==> src/rtl/pixel_mixer_pkg.sv <==
// rtl/pixel_mixer_pkg.sv - shared mode encodings and default parameters for pixel_mixer
package pixel_mixer_pkg;

  localparam int CH_W_DEF    = 8;
  localparam int NUM_CH_DEF  = 3;
  localparam int ALPHA_W_DEF = 8;
  localparam int CNT_W_DEF   = 16;

  typedef enum logic [1:0] {
    MODE_XOR    = 2'd0,
    MODE_AVG    = 2'd1,
    MODE_ADDSAT = 2'd2,
    MODE_BLEND  = 2'd3
  } mix_mode_e;

endpackage

==> src/rtl/pixel_mixer_mix_channel.sv <==
// rtl/pixel_mixer_mix_channel.sv - combinational arithmetic for one colour channel
// The alpha input must already be clamped to 2^ALPHA_W by the caller.
module mix_channel
  import pixel_mixer_pkg::*;
#(
  parameter int CH_W    = CH_W_DEF,
  parameter int ALPHA_W = ALPHA_W_DEF
) (
  input  logic [CH_W-1:0]  c1,
  input  logic [CH_W-1:0]  c2,
  input  logic [1:0]       mode,
  input  logic [ALPHA_W:0] a,
  output logic [CH_W-1:0]  y
);

  localparam int PW = CH_W + ALPHA_W + 1;
  localparam logic [ALPHA_W:0] ALPHA_ONE = {1'b1, {ALPHA_W{1'b0}}};

  logic [CH_W:0]    sum;
  logic [ALPHA_W:0] a_inv;
  logic [PW-1:0]    prod1;
  logic [PW-1:0]    prod2;
  logic [PW-1:0]    blend;

  assign sum   = {1'b0, c1} + {1'b0, c2};
  assign a_inv = ALPHA_ONE - a;
  assign prod1 = PW'(c1) * PW'(a);
  assign prod2 = PW'(c2) * PW'(a_inv);
  assign blend = prod1 + prod2;

  always_comb begin
    y = '0;
    case (mix_mode_e'(mode))
      MODE_XOR:    y = c1 ^ c2;
      MODE_AVG:    y = sum[CH_W:1];
      MODE_ADDSAT: y = sum[CH_W] ? {CH_W{1'b1}} : sum[CH_W-1:0];
      MODE_BLEND:  y = blend[ALPHA_W +: CH_W];
      default:     y = '0;
    endcase
  end

endmodule

==> src/rtl/pixel_mixer.sv <==
// rtl/pixel_mixer.sv - two-stage per-channel pixel mixer with valid/ready flow control
// S1 holds operands, S2 holds the result; both stall together on output backpressure.
module pixel_mixer
  import pixel_mixer_pkg::*;
#(
  parameter int CH_W    = CH_W_DEF,
  parameter int NUM_CH  = NUM_CH_DEF,
  parameter int ALPHA_W = ALPHA_W_DEF,
  parameter int CNT_W   = CNT_W_DEF
) (
  input  logic                     clk,
  input  logic                     rst,
  input  logic                     in_valid,
  output logic                     in_ready,
  input  logic [NUM_CH*CH_W-1:0]   color_in1,
  input  logic [NUM_CH*CH_W-1:0]   color_in2,
  input  logic [1:0]               mode,
  input  logic [ALPHA_W:0]         alpha,
  output logic                     out_valid,
  input  logic                     out_ready,
  output logic [NUM_CH*CH_W-1:0]   color_out,
  output logic [CNT_W-1:0]         pix_cnt
);

  localparam int W = NUM_CH * CH_W;
  localparam logic [ALPHA_W:0] ALPHA_ONE = {1'b1, {ALPHA_W{1'b0}}};

  logic             en;
  logic [ALPHA_W:0] alpha_clamped;
  logic [W-1:0]     mixed;

  logic             s1_valid_q, s1_valid_d;
  logic [W-1:0]     s1_c1_q, s1_c1_d;
  logic [W-1:0]     s1_c2_q, s1_c2_d;
  logic [1:0]       s1_mode_q, s1_mode_d;
  logic [ALPHA_W:0] s1_alpha_q, s1_alpha_d;
  logic             out_valid_q, out_valid_d;
  logic [W-1:0]     color_out_q, color_out_d;
  logic [CNT_W-1:0] pix_cnt_q, pix_cnt_d;

  for (genvar g = 0; g < NUM_CH; g++) begin : g_ch
    mix_channel #(
      .CH_W   (CH_W),
      .ALPHA_W(ALPHA_W)
    ) u_mix (
      .c1  (s1_c1_q[g*CH_W +: CH_W]),
      .c2  (s1_c2_q[g*CH_W +: CH_W]),
      .mode(s1_mode_q),
      .a   (s1_alpha_q),
      .y   (mixed[g*CH_W +: CH_W])
    );
  end

  always_comb begin
    en            = !out_valid_q || out_ready;
    alpha_clamped = (alpha > ALPHA_ONE) ? ALPHA_ONE : alpha;

    s1_valid_d  = s1_valid_q;
    s1_c1_d     = s1_c1_q;
    s1_c2_d     = s1_c2_q;
    s1_mode_d   = s1_mode_q;
    s1_alpha_d  = s1_alpha_q;
    out_valid_d = out_valid_q;
    color_out_d = color_out_q;
    pix_cnt_d   = pix_cnt_q;

    // Bubbles travel with the valid bits; data registers load regardless.
    if (en) begin
      s1_valid_d  = in_valid;
      s1_c1_d     = color_in1;
      s1_c2_d     = color_in2;
      s1_mode_d   = mode;
      s1_alpha_d  = alpha_clamped;
      out_valid_d = s1_valid_q;
      color_out_d = mixed;
      if (in_valid) begin
        pix_cnt_d = pix_cnt_q + CNT_W'(1);
      end
    end
  end

  always_ff @(posedge clk or posedge rst) begin
    if (rst) begin
      s1_valid_q  <= 1'b0;
      s1_c1_q     <= '0;
      s1_c2_q     <= '0;
      s1_mode_q   <= '0;
      s1_alpha_q  <= '0;
      out_valid_q <= 1'b0;
      color_out_q <= '0;
      pix_cnt_q   <= '0;
    end else begin
      s1_valid_q  <= s1_valid_d;
      s1_c1_q     <= s1_c1_d;
      s1_c2_q     <= s1_c2_d;
      s1_mode_q   <= s1_mode_d;
      s1_alpha_q  <= s1_alpha_d;
      out_valid_q <= out_valid_d;
      color_out_q <= color_out_d;
      pix_cnt_q   <= pix_cnt_d;
    end
  end

  assign in_ready  = en;
  assign out_valid = out_valid_q;
  assign color_out = color_out_q;
  assign pix_cnt   = pix_cnt_q;

endmodule

==> config.mk <==
export PLATFORM = ihp-sg13g2
export DESIGN_NAME = pixel_mixer
export DESIGN_NICKNAME = d
export VERILOG_FILES = /design/src/rtl/pixel_mixer_pkg.sv /design/src/rtl/pixel_mixer_mix_channel.sv /design/src/rtl/pixel_mixer.sv
export SDC_FILE = /design/constraint.sdc
export NUM_CORES = 1
export LEC_CHECK = 0
export BUFFER_PORTS_ARGS = -buffer_cell sg13g2_buf_4
export CAP_MARGIN = 20
export CORE_ASPECT_RATIO = 1.25
export CORE_UTILIZATION = 56
export DETAILED_ROUTE_END_ITERATION = 6
export PLACE_DENSITY_LB_ADDON = 0.1
export SYNTH_ARGS = -nofsm -noshare
export SYNTH_HDL_FRONTEND = slang
export SYNTH_SLANG_ARGS = --single-unit
==> constraint.sdc <==
create_clock -name clk -period 6.5 [get_ports clk]
set_input_delay 0.65 -clock clk [delete_from_list [all_inputs] [get_ports clk]]
set_output_delay 0.65 -clock clk [all_outputs]
set_load 0.02 [all_outputs]
==> ihp-sg13g2_excerpts/config.mk <==
# From ihp-sg13g2/config.mk (excerpt)
# A value set with ?= is a default, which the design's own settings replace.
export DONT_USE_CELLS += \
sg13g2_lgcp_1 \
sg13g2_sighold \
sg13g2_slgcp_1 \
sg13g2_dfrbp_2
export IO_PLACER_V ?= Metal2
export IO_PLACER_H ?= Metal3
export CORE_MARGIN ?= 17.5
export PLACE_DENSITY ?= 0.65
export MIN_ROUTING_LAYER    ?= Metal2
export MAX_ROUTING_LAYER    ?= Metal5
==> ihp-sg13g2_excerpts/tech.lef <==
# From ihp-sg13g2/lef/sg13g2_tech.lef (excerpt)
LAYER Metal2
  TYPE ROUTING ;
  DIRECTION VERTICAL ;
  PITCH 0.48 ;
  WIDTH 0.20 ;
END Metal2
LAYER Metal3
  TYPE ROUTING ;
  DIRECTION HORIZONTAL ;
  PITCH 0.42 ;
  WIDTH 0.20 ;
END Metal3
LAYER Metal4
  TYPE ROUTING ;
  DIRECTION VERTICAL ;
  PITCH 0.48 ;
  WIDTH 0.20 ;
END Metal4
LAYER Metal5
  TYPE ROUTING ;
  DIRECTION HORIZONTAL ;
  PITCH 0.42 ;
  WIDTH 0.20 ;
END Metal5
# From ihp-sg13g2/lef/sg13g2_stdcell.lef (excerpt)
SITE CoreSite
  CLASS CORE ;
  SIZE 0.48 BY 3.78 ;
END CoreSite
==> ihp-sg13g2_excerpts/setRC.tcl <==
# From ihp-sg13g2/setRC.tcl (excerpt)
# Resistance in kohm and capacitance in pF, per um of wire. Final timing uses extracted values instead.
set_layer_rc -layer Metal2 -resistance 2.53519E-03 -capacitance 1.69121E-04
set_layer_rc -layer Metal3 -resistance 1.54329E-03 -capacitance 1.82832E-04
set_layer_rc -layer Metal4 -resistance 6.31424E-04 -capacitance 1.66454E-04
set_layer_rc -layer Metal5 -resistance 6.84051E-04 -capacitance 8.57431E-05
set_wire_rc -signal -resistance 2.07259E-03 -capacitance 1.73072E-04
set_wire_rc -clock -resistance 2.48603E-03 -capacitance 1.44812E-04
==> ihp-sg13g2_excerpts/cells.lib <==
/* An excerpt, not the whole library; the values are those that the flow read. It holds, for a
   selection of cell families, the type with the most total area after synthesis of the first run.
   Some cells of the worst setup path after layout of the first run are included. Some of that
   path's arcs have their delay table, with only the index points near the path's slews and loads.
   Of an arc's conditions, only those that set its delay on the path are kept. Everything else is
   left out. */
/* ihp-sg13g2/lib/sg13g2_stdcell_typ_1p20V_25C.lib */
library (sg13g2_stdcell_typ_1p20V_25C) {
  delay_model : table_lookup;
  capacitive_load_unit (1,pf);
  leakage_power_unit : "1pW";
  time_unit : "1ns";
  voltage_unit : "1V";
  input_threshold_pct_fall : 50;
  input_threshold_pct_rise : 50;
  nom_temperature : 25;
  nom_voltage : 1.2;
  output_threshold_pct_fall : 50;
  output_threshold_pct_rise : 50;
  slew_lower_threshold_pct_fall : 20;
  slew_lower_threshold_pct_rise : 20;
  slew_upper_threshold_pct_fall : 80;
  slew_upper_threshold_pct_rise : 80;
  operating_conditions (sg13g2_stdcell_typ_1p20V_25C) {
    process : 1;
    temperature : 25;
    voltage : 1.2;
  }
  lu_table_template (TIMING_DELAY_7x7ds1) {
    variable_1 : input_net_transition;
    variable_2 : total_output_net_capacitance;
  }
  cell (sg13g2_a21oi_1) {
    area : 9.072;
    cell_leakage_power : 114.477;
    pin (Y) {
      direction : "output";
      function : "!((A1*A2)+B1)";
    }
    pin (A1) {
      direction : "input";
      capacitance : 0.00301392;
    }
    pin (A2) {
      direction : "input";
      capacitance : 0.00304949;
    }
    pin (B1) {
      direction : "input";
      capacitance : 0.00287829;
    }
  }
  cell (sg13g2_a22oi_1) {
    area : 10.8486;
    pin (Y) {
      direction : "output";
      function : "!((A1*A2)+(B1*B2))";
      timing () {
        related_pin : "A2";
        timing_sense : negative_unate;
        timing_type : combinational;
        when : "(A1 * B1)";
        cell_fall (TIMING_DELAY_7x7ds1) {
          index_1 ("0.0186, 0.0966");
          index_2 ("0.001, 0.0234, 0.039");
          values ( \
            "0.0483823, 0.143352, 0.207556", \
            "0.0785711, 0.180684, 0.24529" \
          );
        }
      }
    }
    pin (A1) {
      direction : "input";
      capacitance : 0.00310361;
    }
    pin (A2) {
      direction : "input";
      capacitance : 0.00309569;
    }
    pin (B1) {
      direction : "input";
      capacitance : 0.00303787;
    }
    pin (B2) {
      direction : "input";
      capacitance : 0.00301539;
    }
  }
  cell (sg13g2_dfrbpq_1) {
    area : 48.9888;
    cell_leakage_power : 510.516;
    pin (Q) {
      direction : "output";
      function : "IQ";
    }
    pin (CLK) {
      direction : "input";
      capacitance : 0.00276968;
    }
    pin (D) {
      direction : "input";
      capacitance : 0.00141962;
    }
    pin (RESET_B) {
      direction : "input";
      capacitance : 0.00508666;
    }
    ff (IQ,IQN) {
      clear : "RESET_B'";
      clocked_on : "CLK";
      next_state : "D";
    }
  }
  cell (sg13g2_nand2_1) {
    area : 7.2576;
    cell_leakage_power : 81.2456;
    pin (Y) {
      direction : "output";
      function : "!(A*B)";
    }
    pin (A) {
      direction : "input";
      capacitance : 0.00288593;
    }
    pin (B) {
      direction : "input";
      capacitance : 0.00297812;
    }
  }
  cell (sg13g2_nor2_2) {
    area : 10.8864;
    pin (Y) {
      direction : "output";
      function : "!(A+B)";
      timing () {
        related_pin : "B";
        timing_sense : negative_unate;
        timing_type : combinational;
        cell_rise (TIMING_DELAY_7x7ds1) {
          index_1 ("0.0186, 0.0966");
          index_2 ("0.001, 0.0234");
          values ( \
            "0.0310609, 0.0993172", \
            "0.0515849, 0.133242" \
          );
        }
      }
    }
    pin (A) {
      direction : "input";
      capacitance : 0.00580332;
    }
    pin (B) {
      direction : "input";
      capacitance : 0.00560432;
    }
  }
  cell (sg13g2_o21ai_1) {
    area : 9.072;
    cell_leakage_power : 126.64;
    pin (Y) {
      direction : "output";
      function : "!((A1+A2)*B1)";
      timing () {
        related_pin : "A2";
        timing_sense : negative_unate;
        timing_type : combinational;
        cell_rise (TIMING_DELAY_7x7ds1) {
          index_1 ("0.0186, 0.0966");
          index_2 ("0.001, 0.0234, 0.039");
          values ( \
            "0.0584838, 0.216364, 0.323736", \
            "0.0878974, 0.251992, 0.359716" \
          );
        }
      }
    }
    pin (A1) {
      direction : "input";
      capacitance : 0.00337155;
    }
    pin (A2) {
      direction : "input";
      capacitance : 0.0033406;
    }
    pin (B1) {
      direction : "input";
      capacitance : 0.00320963;
    }
  }
  cell (sg13g2_xnor2_1) {
    area : 14.5152;
    cell_leakage_power : 194.767;
    pin (Y) {
      direction : "output";
      function : "!(A^B)";
    }
    pin (A) {
      direction : "input";
      capacitance : 0.00562179;
    }
    pin (B) {
      direction : "input";
      capacitance : 0.00508831;
    }
  }
  cell (sg13g2_xor2_1) {
    area : 14.5152;
    pin (X) {
      direction : "output";
      function : "(A^B)";
      timing () {
        related_pin : "A";
        timing_sense : positive_unate;
        timing_type : combinational;
        when : "!B";
        cell_rise (TIMING_DELAY_7x7ds1) {
          index_1 ("0.0186, 0.0966, 0.174");
          index_2 ("0.001, 0.0234");
          values ( \
            "0.0718354, 0.20564", \
            "0.108702, 0.241829", \
            "0.133612, 0.266107" \
          );
        }
      }
    }
    pin (A) {
      direction : "input";
      capacitance : 0.00574527;
    }
    pin (B) {
      direction : "input";
      capacitance : 0.00513561;
    }
  }
}
Word level (Yosys, flattened, before mapping)
Cells that the tools add are included.

operators by class
  add/sub/neg operators = 8
  multiply operators = 6
  $lt $le $gt $ge = 1
  eq/ne operators = 3
  multiplexer cells = 7
  bitwise operators = 3
  reduce and logical (&&, ||, !) cells = 4

operators by type and width
  operator                                                                count
  8-bit by 9-bit multiplier with 16-bit output                            6
  8-bit one-hot mux with 4 select lines                                   3
  16-bit adder                                                            3
  8-bit by 8-bit adder with 9-bit output                                  3
  8-bit 2-to-1 mux                                                        3
  8-bit bitwise XOR                                                       3
  16-bit by 1-bit adder with 16-bit output (second input constant)        1
  9-bit > comparator (second input constant)                              1
  9-bit 2-to-1 mux                                                        1
  9-bit subtractor (first input constant)                                 1
  2-bit equality test (second input constant)                             2
  2-bit by 1-bit equality test with 1-bit output (second input constant)  1
  2-bit zero test                                                         1
  2-bit AND reduction                                                     1
  1-bit zero test                                                         1
  1-bit logical OR                                                        1

storage, ports and cells
  register bits = 101
  output and inout bits = 42
  logic and storage cells = 40

Longest topological paths before layout
Gate-level depths: netlist of the first run.

  depth in word-level cells = 4
  mapped depth = 34
  depth with buffers taken out = 24

By module
From an unflattened synthesis of the first run, not the netlist that was laid out.

unflattened totals
  cells, all modules = 4913
  area total of the unflattened synthesis = 53579.6 um^2

by module, submodules not included
  module       times used  cells an instance  area an instance (um^2)
  mix_channel  3           1549               15457.0
  pixel_mixer  1           266                7208.6

Least setup slack after synthesis of the first run
No wires, ideal clock.

  path type = reg-to-reg
  start = register s1_alpha_q[1]
  end = register color_out_q[22], in the netlist color_out[22]
  library setup time = 0.128 ns
  arrival = 3.688 ns
  required time = 6.372 ns
  path slack = 2.684 ns
  cell stages (with the launch flop) = 32
  buffers on the path = 7
  cells stage by stage = dfrbpq_1 > buf_8 > or4_1 > buf_4 > o21ai_1 > buf_4 > a22oi_1 > nor3_1 > or3_1 > buf_1 > and4_1 > or3_1 > buf_1 > and2_1 > xnor2_1 > xor2_1 > mux2_1 > nor4_2 > a221oi_1 > buf_2 > a221oi_1 > o21ai_1 > buf_2 > a221oi_1 > nor4_2 > nor2_2 > nor2_2 > a21o_1 > a21oi_1 > xor2_1 > a22oi_1 > o21ai_1

on the way
  cells in the longest elaborated chain, start to end = 4
  elaborated cells on any way between the ends = 5
  classes of those cells = 2 x add/sub; 2 x mul; 1 x mux

RTL lines
  element                                       line                           text
  start, declared                               pixel_mixer.sv:36              logic [ALPHA_W:0] s1_alpha_q, s1_alpha_d;
  start signal, assigned                        pixel_mixer.sv:97              s1_alpha_q <= s1_alpha_d;
  9-bit subtractor                              pixel_mixer_mix_channel.sv:26  assign a_inv = ALPHA_ONE - a;
  8-bit by 9-bit multiplier with 16-bit output  pixel_mixer_mix_channel.sv:28  assign prod2 = PW'(c2) * PW'(a_inv);
  16-bit adder *                                pixel_mixer_mix_channel.sv:29  assign blend = prod1 + prod2;
  8-bit one-hot mux with 4 select lines *       pixel_mixer_mix_channel.sv:33  case (mix_mode_e'(mode))
  end signal, assigned                          pixel_mixer.sv:99              color_out_q <= color_out_d;
  end, declared                                 pixel_mixer.sv:38              logic [W-1:0] color_out_q, color_out_d;

Mark *: on every way between the ends. The rest lies on a longest branch, timed or not.
A chain may end at the register's enable or synchronous reset.

Final worst setup path of the first run
  start = register s1_alpha_q[0]
  end = register color_out_q[23], in the netlist color_out[23]

The elaborated chain is that of the path after synthesis.

The excerpt's cells in the synthesized netlist of the first run
cells by type
  cell type                      count  total area (um^2)
  xnor2_1                        485    7039.9
  dfrbpq_1                       101    4947.9
  o21ai_1                        533    4835.4
  nand2_1                        651    4724.7
  a21oi_1                        339    3075.4
  xor2_1                         182    2641.8
  a22oi_1                        135    1464.6
  nor2_2                         3      32.7
  types not in the excerpt (29)  2017   18831.7
  total                          4446   47593.9

Worst setup path after layout of the first run, arc by arc
Loads are pin plus wire capacitance. Wire resistance can move a delay away from a plain table lookup.

start of the path
  path type = reg-to-reg
  launch clock arrival = 0.2295 ns

arc by arc
  cell type       arc       edges         input wire delay (ns)  slew at the input (ns)  output load (pF)  arc delay (ns)
  dfrbpq_1        CLK -> Q  rise -> fall  0.0000                 0.0308                  0.0276            0.2242
  buf_1           A -> X    fall -> fall  0.0001                 0.0901                  0.0307            0.1554
  buf_1           A -> X    fall -> fall  0.0003                 0.1009                  0.0397            0.1793
  or3_1           B -> X    fall -> fall  0.0004                 0.1279                  0.0657            0.3397
  nor2_1          B -> Y    fall -> rise  0.0010                 0.2149                  0.0826            0.5973
  a21o_1          B1 -> X   rise -> rise  0.0021                 0.6840                  0.0080            0.2087
  a22oi_1         A2 -> Y   rise -> fall  0.0001                 0.0644                  0.0077            0.0958
  xnor2_1         B -> Y    fall -> rise  0.0001                 0.1028                  0.0134            0.1555
  xor2_1          A -> X    rise -> rise  0.0002                 0.1443                  0.0174            0.2213
  or3_1           A -> X    rise -> rise  0.0002                 0.1726                  0.0098            0.1599
  and2_1          A -> X    rise -> rise  0.0000                 0.0530                  0.0112            0.1121
  xnor2_1         A -> Y    rise -> rise  0.0001                 0.0587                  0.0200            0.1827
  [3 not listed]  --        --            --                     --                      --                --
  a221oi_1        A1 -> Y   fall -> rise  0.0003                 0.0733                  0.0222            0.3173
  a221oi_1        B2 -> Y   rise -> fall  0.0004                 0.3310                  0.0051            0.1550
  o21ai_1         A1 -> Y   fall -> rise  0.0000                 0.1089                  0.0159            0.2060
  a221oi_1        A1 -> Y   rise -> fall  0.0002                 0.1882                  0.0074            0.1502
  nor4_2          A -> Y    fall -> rise  0.0001                 0.1159                  0.0441            0.3994
  nor2_2          B -> Y    rise -> fall  0.0026                 0.4155                  0.0139            0.1225
  nor2_2          B -> Y    fall -> rise  0.0001                 0.0946                  0.0223            0.1282
  o21ai_1         A2 -> Y   rise -> fall  0.0003                 0.1157                  0.0047            0.0837
  o21ai_1         A2 -> Y   fall -> rise  0.0000                 0.0609                  0.0070            0.1174
  xnor2_1         A -> Y    rise -> rise  0.0001                 0.1057                  0.0098            0.1379
  nand2_2         B -> Y    rise -> fall  0.0002                 0.1157                  0.0043            0.0692
  a22oi_1         B1 -> Y   fall -> rise  0.0000                 0.0515                  0.0028            0.0804

end of the path
  arrival = 5.3537 ns
  required time = 6.6202 ns
  path slack = 1.2665 ns

==> results of run 1 <==
-- flip-flops by register name, indices dropped and copies added, names as in the netlist --
name and cells:
s1_valid_q 1, out_valid 1, pix_cnt 16, color_out 24, s1_mode_q 2, s1_c1_q 24
s1_c2_q 24, s1_alpha_q 9
-- cell type report --
type | count | area [sq um] | area share
Clock buffer | 17 | 771.1 | 0.01593
Clock inverter | 11 | 59.88 | 0.001237
Inverter | 147 | 807.4 | 0.01668
Multi-Input combinational cell | 3717 | 37620 | 0.7773
Sequential cell | 101 | 4948 | 0.1022
Timing Repair Buffer | 474 | 4195 | 0.08667
-- cells in the final DEF, fill, tap and decap left out, drive strengths merged --
cell,n
o21ai,533
dfrbpq,101
and2,112
nand4,37
a21oi,343
nand3b,18
or3,16
mux2,56
inv,158
a21o,104
xor2,182
nor3,77
nor2,373
a22oi,135
or2,85
xnor2,485
nor4,27
nand2b,116
a221oi,71
nor2b,87
mux4,4
nand2,655
nand3,168
buf,491
and3,18
or4,2
and4,13
-- cell families after synthesis --
logic type      count (synthesis)
simple gates                 1804
compound gates               1186
xor+xnor                      667
buf+inv                       628
flops                         101
mux                            60
-- through the flow --
stage,setup slack [ps],hold WS (ps),power [mW],std cells
2_1_floorplan,2684,262.6,9.346,4446
3_3_place_gp,1470,273.9,11.25,4439
3_5_place_dp,1380,277.7,11.34,4439
4_1_cts,1420,286.5,12.03,4467
5_1_grt,894.7,303.7,13.19,4467
6_report,1267,280.5,12.09,4467
-- power breakdown --
part	switching [mW]	internal (mW)	total [mW]
combinational	6.33	4.00	10.3
sequential	0.102	1.03	1.13
clock	0.234	0.384	0.619
-- critical path, stage by stage (launching register included) --
cell      delay [ps]
dfrbpq_1         220
buf_1            160
buf_1            180
or3_1            340
nor2_1           600
a21o_1           210
a22oi_1          100
xnor2_1          160
xor2_1           220
or3_1            160
and2_1           110
xnor2_1          180
xnor2_1          190
nor4_1           220
nor4_2           110
a221oi_1         320
a221oi_1         150
o21ai_1          210
a221oi_1         150
nor4_2           400
nor2_2           120
nor2_2           130
o21ai_1           80
o21ai_1          120
xnor2_1          140
nand2_2           70
a22oi_1           80
-- layer usage --
metal,part of all wire,up-vias,global-route usage
Metal1,-,14920,-
Metal2,0.45,14150,0.3900
Metal3,0.42,1805,0.2415
Metal4,0.12,74,0.01916
Metal5,0.0050,-,0
-- final timing paths --
path                                    start            end  slack, ps  depth (start not counted)
worst max-delay path            s1_alpha_q[0]  color_out[23]       1270                         26
worst min-delay path              pix_cnt[15]    pix_cnt[15]        280                          1
worst max register to register  s1_alpha_q[0]  color_out[23]       1270                         26
worst min register to register    pix_cnt[15]    pix_cnt[15]        280                          1
max in group asynchronous                 rst     s1_c2_q[0]       4780                          6
min in group asynchronous                 rst     pix_cnt[6]        680                          2
==> results.json, run 1 <==
{
  "synth_most_common_cell": "nand2_1",
  "clkTransAtPathRegs_ps": 30,
  "cts_hold_buf": 0,
  "hold_viol": 0,
  "place.gp.congestion": 0.5802,
  "die_area_sq_um": 106800,
  "cts_tree": "done",
  "critPathArrivalTime_ps": 5350,
  "dr_wl_metal4_mm": 15.62,
  "fin_util": 0.5791,
  "outcome": "complete, but fails checks",
  "wl_metal2_mm": 60.62,
  "worstSetupEndpointType": "flop",
  "cts_setup_buffers": 0,
  "rsz0062_at_grt": "false",
  "power_density_nw_per_um2": 249.8,
  "dpl.hpwl_mm": 109.9,
  "gr-total-overflow": 0,
  "postRouteAntennaNets": 0,
  "tapCellCount": 0,
  "initial_core_util": 0.5694,
  "synthCells": 4446,
  "ys_seq_area_frac": 0.1040,
  "avgRoutedWirePerCell_um": 29.93,
  "finalCriticalPeriod_ps": 5234,
  "grt_pass1_wl_mm": 198.1,
  "synth_nets": 4509,
  "ys_ff_latch": 101,
  "synth_top_cell_area_share": 0.1479,
  "num_antenna_cells": 0,
  "die_y_um": 361.0,
  "cts_root_buffer": "buf_16",
  "peakVddDrop_v": 0.01542,
  "clockBufferDepth": 2,
  "cts_resized": 0,
  "fill_cells": 5168,
  "setup_tns_ps": 0,
  "drive_above_1_share": 0.03224,
  "yosys-top-cells-count": "nand2_1, o21ai_1, xnor2_1, nor2_1, buf_1",
  "fin_area_sq_um": 48400,
  "grt.total_usage": 0.1584,
  "viasPerCell": 6.927,
  "fp.dieW_um": 295.8,
  "setup_viol": 0,
  "vias": 30940,
  "wl_metal3_mm": 56.79,
  "startpoint_type": "flop",
  "first_pass_iters": 5,
  "detail_route.drc_violations": 0,
  "first_global_vias": 27830,
  "cts_buffers": 17,
  "synth_xor_area_frac": 0.2034,
  "ys_warn_count": 1,
  "pin_count": 105,
  "grt_max_degree": 17,
  "nets": 4521,
  "row_count": 85,
  "place_area_sq_um": 47570,
  "clock_latency_ps": 260,
  "cts.sinks": 101,
  "drv_slew": 0,
  "synth_comb_area_leader": "simple AND/OR/NAND/NOR gates",
  "core_sq_um": 83590,
  "crit_type": "reg -> reg",
  "max_freq_ghz": 0.1911,
  "synthFlopType": "dfrbpq_1",
  "hp-class": "reg -> reg",
  "fin_worst_skew_ps": 42.32,
  "h-tree-depth": 4,
  "syn_area_per_cell_sq_um": 10.71,
  "synth.top_cells.by_area": "xnor2_1, dfrbpq_1, o21ai_1",
  "synth_mux_area_frac": 0.02455,
  "leakage_nw": 2358,
  "drv_fanout": 1,
  "areaGrowthSynthToFinish_pct": 1.689,
  "worst_pin_slew_ps": 735.0,
  "maxCapViolations": 0,
  "ys_types": 37,
  "synth-compound-area-share": 0.2476,
  "maxSlewHeadroom": 0.7069,
  "wl_mm": 133.7,
  "antenna_found_initial": 0,
  "synthesis.area_sq_um": 47600,
  "crit_fanout": 8,
  "synth_simple_gate_area_frac": 0.3148,
  "port_buffers": 104,
  "crit_required_ps": 6620,
  "synth_top_area_cell": "xnor2_1",
  "violations": "max-fanout violations",
  "drt-initial-drc-count": 3058,
  "min_period_over_period": 0.8052
}
No activity file was read; power rests on OpenSTA's default activity.
==> inputs of run 2 (changes only) <==
--- a/config.mk
+++ b/config.mk
@@ -5,6 +5,7 @@
 export SDC_FILE = /design/constraint.sdc
 export NUM_CORES = 1
 export LEC_CHECK = 0
+export ABC_AREA = 1
 export BUFFER_PORTS_ARGS = -buffer_cell sg13g2_buf_4
 export CAP_MARGIN = 20
 export CORE_ASPECT_RATIO = 1.25
==> constraint.sdc (replaced) <==
create_clock -name clk -period 4.5 [get_ports clk]
set_input_delay 0.45 -clock clk [delete_from_list [all_inputs] [get_ports clk]]
set_output_delay 0.45 -clock clk [all_outputs]
set_load 0.02 [all_outputs]
==> run 2 against run 1 <==
Net effect: the run still ends with max-fanout violations unresolved; clock-buffer cell count unchanged; critical endpoint is now color_out[6]; critical path depth up 5; register-to-register slack worse by 920 ps; wire length down 32%.
==> results.json, run 2 <==
{
  "synth_top_area_cell": "xnor2_1",
  "synthCells": 3578,
  "vias": 22630,
  "dp_cells": 3676,
  "setup_ws_ps": 347.6,
  "crit_required_ps": 4610,
  "areaGrowthSynthToFinish_pct": 5.445,
  "cts_hold_buf": 0,
  "detail_route.drc_violations": 0,
  "maxCapViolations": 0,
  "crit_top_cell": "xnor2_1",
  "setup_viol": 0,
  "grt.total_usage": 0.1343,
  "finalCriticalPeriod_ps": 4152,
  "postRouteAntennaNets": 0,
  "syn_area_per_cell_sq_um": 10.48,
  "nets": 3765,
  "gr-total-overflow": 0,
  "viasPerCell": 6.099,
  "place_ws_ps": 187.9,
  "yosys-top-cells-count": "nand2_1, nor2_1, xnor2_1, inv_1, a21oi_1",
  "final_cell_count_no_fill": 3711,
  "synth.top_cells.by_area": "xnor2_1, nand2_1, dfrbpq_1",
  "cts.sinks": 101,
  "h-tree-depth": 4,
  "port_buffers": 104,
  "synthFlopType": "dfrbpq_1",
  "grt_busiest_layer": "Metal2",
  "drive_above_1_share": 0.08273,
  "max_freq_ghz": 0.2408,
  "pin_count": 105,
  "avgRoutedWirePerCell_um": 24.33,
  "antenna_found_initial": 0,
  "fp.dieW_um": 266.4,
  "worstSetupEndpointType": "flop",
  "grt_util_metal2": 0.3506,
  "clockBufferDepth": 2,
  "cts_root_buffer": "buf_16",
  "num_antenna_cells": 0,
  "hold_viol": 0,
  "cp_slowest_cell": "dfrbpq_1",
  "startpoint_type": "flop",
  "ys_types": 35,
  "wl_mm": 90.29,
  "die_y_um": 324.3,
  "first_global_vias": 20910,
  "cts_buffers": 17,
  "cts_tree": "done",
  "fin_worst_skew_ps": 7.563,
  "most-common-layout-cells": "nand2_1, nor2_1, xnor2_1",
  "ys_warn_count": 1,
  "grt_max_degree": 17,
  "ys_ff_latch": 101,
  "tapCellCount": 0,
  "core_sq_um": 66330,
  "row_count": 76,
  "worst_pin_slew_ps": 499.2,
  "ys_seq_area_frac": 0.1320,
  "synth_most_common_cell": "nand2_1",
  "hp-class": "reg -> reg",
  "slowest_delay_ps": 270,
  "clock_latency_ps": 230,
  "fin_area_sq_um": 39530,
  "first_pass_iters": 5,
  "drt-initial-drc-count": 1666,
  "critPathTopFamily": "simple AND/OR/NAND/NOR gates",
  "crit_buf_inv": 4,
  "min_period_over_period": 0.9228,
  "dpl.hpwl_mm": 76.56,
  "final_common_cell": "nand2_1",
  "use_metal3": 0.1907,
  "drv_slew": 0,
  "crit_fanout": 8,
  "clkTransAtPathRegs_ps": 30,
  "maxSlewHeadroom": 0.8009,
  "synthesis.area_sq_um": 37490,
  "crit_type": "reg -> reg",
  "synth_nets": 3641,
  "initial_core_util": 0.5652,
  "die_area_sq_um": 86390,
  "critPathArrivalTime_ps": 4260,
  "place.gp.congestion": 0.5453,
  "synth_top_cell_area_share": 0.1475,
  "grt_util_metal4": 0.01432,
  "drv_fanout": 1,
  "place_area_sq_um": 38620,
  "setup_tns_ps": 0,
  "outcome": "complete, but fails checks",
  "grt_pass1_wl_mm": 138.4,
  "violations": "max-fanout violations"
}
[run 2: changes by cell type in the layout (fill, tap and decap cells not counted), sizes merged, moves of 60 or more]
cell	change
o21ai	-415
inv	+235
buf	-227
nand2	+168
xnor2	-104
a22oi	-100
and2	-80
or2	-79
a21o	-77
xor2	+76
nand3	+75
a221oi	-68
nor2b	+60
[run 2: worst paths after layout]
kind,from,endpoint,slack (ps),cells after the start
min in group asynchronous,rst,s1_valid_q,550,2
max,s1_alpha_q[1],color_out[6],350,31
max in group asynchronous,rst,s1_c1_q[16],2990,5
min,s1_valid_q,out_valid,290,2
max reg2reg,s1_alpha_q[1],color_out[6],350,31
min reg2reg,s1_valid_q,out_valid,290,2
[run 2: cell families (layout without fill, tap and decap cells)]
group	Yosys count	count (layout)	share of synthesized area
AND/OR/NAND/NOR	1828	1828	0.4013
multiplexers	11	11	0.005324
buffers and inverters	524	657	0.09288
XOR/XNOR	639	639	0.2474
AO/OA/AOI/OAI	475	475	0.1211
flip-flops	101	101	0.1320
[run 2: cell type report]
cell class	instances	area, sq um
sequential	101	4948
multi-input combinational	2953	29060
timing repair buffer	247	2578
fill	3951	26800
inverter	382	2114
clock inverter	11	59.88
clock buffer	17	771.1
[run 2: metrics by stage]
stage,util,hold slack [ps]
3_3_place_gp,0.5822,273.4
6_report,0.5960,287.0
3_5_place_dp,0.5822,281.4
4_1_cts,0.5947,289.3
5_1_grt,0.5960,299.1
2_1_floorplan,-,268.0
[run 2: tightest hold or removal path, stage by stage, from the launching register on]
cell	delay (ps)
dfrbpq_1	170
inv_1	40
nand2_1	40
[run 2: timing repair]
| action | CTS | global route |
|---|---|---|
| setup endpoints to repair | 0 | 11 |
| gates resized for setup | 0 | 8 |
| setup buffers | 0 | 7 |
[run 2: layer usage]
layer   wire length, um  vias up
Metal1                -    11510
Metal4             8837       33
Metal2            46400    10100
Metal5              285        -
Metal3            34770      986
Power of run 2 is not shown: default switching activity piles up to over one toggle a cycle in this logic, so the estimate is an artifact.
==> inputs of run 3 (changes only) <==
--- a/config.mk
+++ b/config.mk
@@ -11,7 +11,7 @@
 export CORE_ASPECT_RATIO = 1.25
 export CORE_UTILIZATION = 56
 export DETAILED_ROUTE_END_ITERATION = 6
-export PLACE_DENSITY_LB_ADDON = 0.1
+export PLACE_DENSITY = 0.74
 export SYNTH_ARGS = -nofsm -noshare
 export SYNTH_HDL_FRONTEND = slang
 export SYNTH_SLANG_ARGS = --single-unit
==> constraint.sdc (replaced) <==
create_clock -name clk -period 4.1 [get_ports clk]
set_input_delay 0.41 -clock clk [delete_from_list [all_inputs] [get_ports clk]]
set_output_delay 0.41 -clock clk [all_outputs]
set_load 0.02 [all_outputs]
==> run 3 against run 2 <==
Net effect: the flow still finishes with violations (max-fanout violations); core utilization up 1.7 points; cell count increased by 2.9%; clock skew decreased by 2.6 ps; clock-buffer cell count unchanged; via count rose by 2.3%; critical path type unchanged.
==> results.json, run 3 (synthesized netlist as in run 2, its figures left out) <==
{
  "outcome": "complete, but fails checks",
  "violations": "max-fanout violations",
  "fin_util": 0.6128,
  "drv_fanout": 1,
  "critPathArrivalTime_ps": 4010,
  "port_buffers": 104,
  "worst-r2r-setup-slack_ps": 200,
  "worstSetupEndpointType": "flop",
  "first_pass_iters": 5,
  "rsz0062_at_grt": "true",
  "setup_viol": 0,
  "die_area_sq_um": 86390,
  "clockBufferDepth": 2,
  "hp-class": "reg -> reg",
  "min_to": "pix_cnt[15]",
  "antenna_found_initial": 0,
  "drive_above_1_share": 0.09581,
  "fill_cells": 3847,
  "grt_max_degree": 17,
  "crit_required_ps": 4210,
  "detail_route.drc_violations": 0,
  "clock_latency_ps": 230,
  "min_period_over_period": 0.9519,
  "maxCapViolations": 0,
  "startpoint_type": "flop",
  "tapCellCount": 0,
  "areaGrowthSynthToFinish_pct": 8.426,
  "final_common_cell": "nand2_1",
  "gr-total-overflow": 0,
  "die_y_um": 324.3,
  "crit_fanout": 7,
  "fp.dieW_um": 266.4,
  "initial_core_util": 0.5652,
  "r2r-start": "s1_alpha_q[1]",
  "pin_count": 105,
  "crit_top_cell": "xnor2_1",
  "worst_pin_slew_ps": 677.5,
  "drt-initial-drc-count": 1729,
  "core_sq_um": 66330,
  "fin_worst_skew_ps": 4.977,
  "hold_viol": 0,
  "grt.total_usage": 0.1351,
  "cts.sinks": 101,
  "wl_mm": 92.37,
  "avgRoutedWirePerCell_um": 24.18,
  "clkTransAtPathRegs_ps": 30,
  "vias": 23150,
  "slowest_delay_ps": 220,
  "first_global_vias": 20880,
  "drv_slew": 0,
  "cts_hold_buf": 0,
  "postRouteAntennaNets": 0,
  "min_path_cells": 1,
  "finalCriticalPeriod_ps": 3903,
  "most-common-layout-cells": "nand2_1, xnor2_1, inv_1, nor2_1, a21oi_1",
  "cts_root_buffer": "buf_16",
  "crit_type": "reg -> reg",
  "cts_buffers": 17,
  "row_count": 76,
  "cp_slowest_cell": "dfrbpq_2",
  "maxSlewHeadroom": 0.7298,
  "min_from": "pix_cnt[15]",
  "viasPerCell": 6.060,
  "reg2reg_depth": 33,
  "r2r-end": "color_out[15]",
  "max_freq_ghz": 0.2562,
  "place.gp.congestion": 0.5266,
  "cts_tree": "done",
  "dpl.hpwl_mm": 77.15,
  "grt_pass1_wl_mm": 139.4,
  "nets": 3874,
  "num_antenna_cells": 0,
  "h-tree-depth": 4
}
[run 3: cell types whose count changed in the layout (fill, tap and decap cells not counted), moves of 9 or more]
cell	delta
buf_1	+86
nand2_1	-17
nand2_2	+17
buf_2	+9
[run 3: how the worst max path moves through the flow]
stage                   from            end  cells past startpoint
2_1_floorplan  s1_alpha_q[1]   color_out[6]                     34
4_1_cts        s1_alpha_q[0]  color_out[23]                     37
3_5_place_dp   s1_alpha_q[0]   color_out[5]                     28
6_report       s1_alpha_q[1]  color_out[15]                     33
3_3_place_gp   s1_alpha_q[1]   color_out[5]                     26
5_1_grt        s1_alpha_q[0]  color_out[15]                     38
[run 3: layout make-up]
| class | instances | area (sq um) | share of cell area |
|---|---|---|---|
| multi-input combinational | 2953 | 29200 | 0.7183 |
| sequential | 101 | 4953 | 0.1219 |
| clock inverter | 11 | 59.88 | 0.001473 |
| clock buffer | 17 | 771.1 | 0.01897 |
| inverter | 382 | 2123 | 0.05223 |
| timing repair buffer | 356 | 3542 | 0.08713 |
[run 3: what timing repair did]
item | CTS | global route
endpoints found under the setup margin | 3 | 18
pin swaps | 1 | 98
gates resized for setup | 0 | 61
setup buffers | 3 | 98
[run 3: metrics by stage]
step / cell area [sq um] / setup WS [ps] / hold slack (ps) / TNS, ps / cells
floorplan: 37490 / 763.9 / 268.0 / 0 / 3578
global placement: 38790 / 153.5 / 276.8 / 0 / 3691
detailed placement: 38790 / -91.90 / 282.6 / -211.3 / 3691
CTS: 39640 / 4.952 / 286.1 / 0 / 3722
global route: 40650 / -78.87 / 295.3 / -450.4 / 3820
finish: 40650 / 197.4 / 284.4 / 0 / 3820
[run 3: metal layers]
layer,routed length (um),GRT usage,up-vias,share of wire
Metal5,100,0,-,0.0011
Metal4,10470,0.01828,14,0.11
Metal3,33650,0.1815,1202,0.36
Metal2,48150,0.3620,10210,0.52
Metal1,-,-,11730,-
[run 3: worst max-delay path: cells and delay by family (launching register included)]
family                    cells  cell delay (ps)
DFF                           1              220
and+or+nand+nor              18             1680
xor gates and xnor gates      9             1320
buffers and inverters         4              450
AOI/OAI and AO/OA             2              130
Power of run 3 is left out for the same reason.
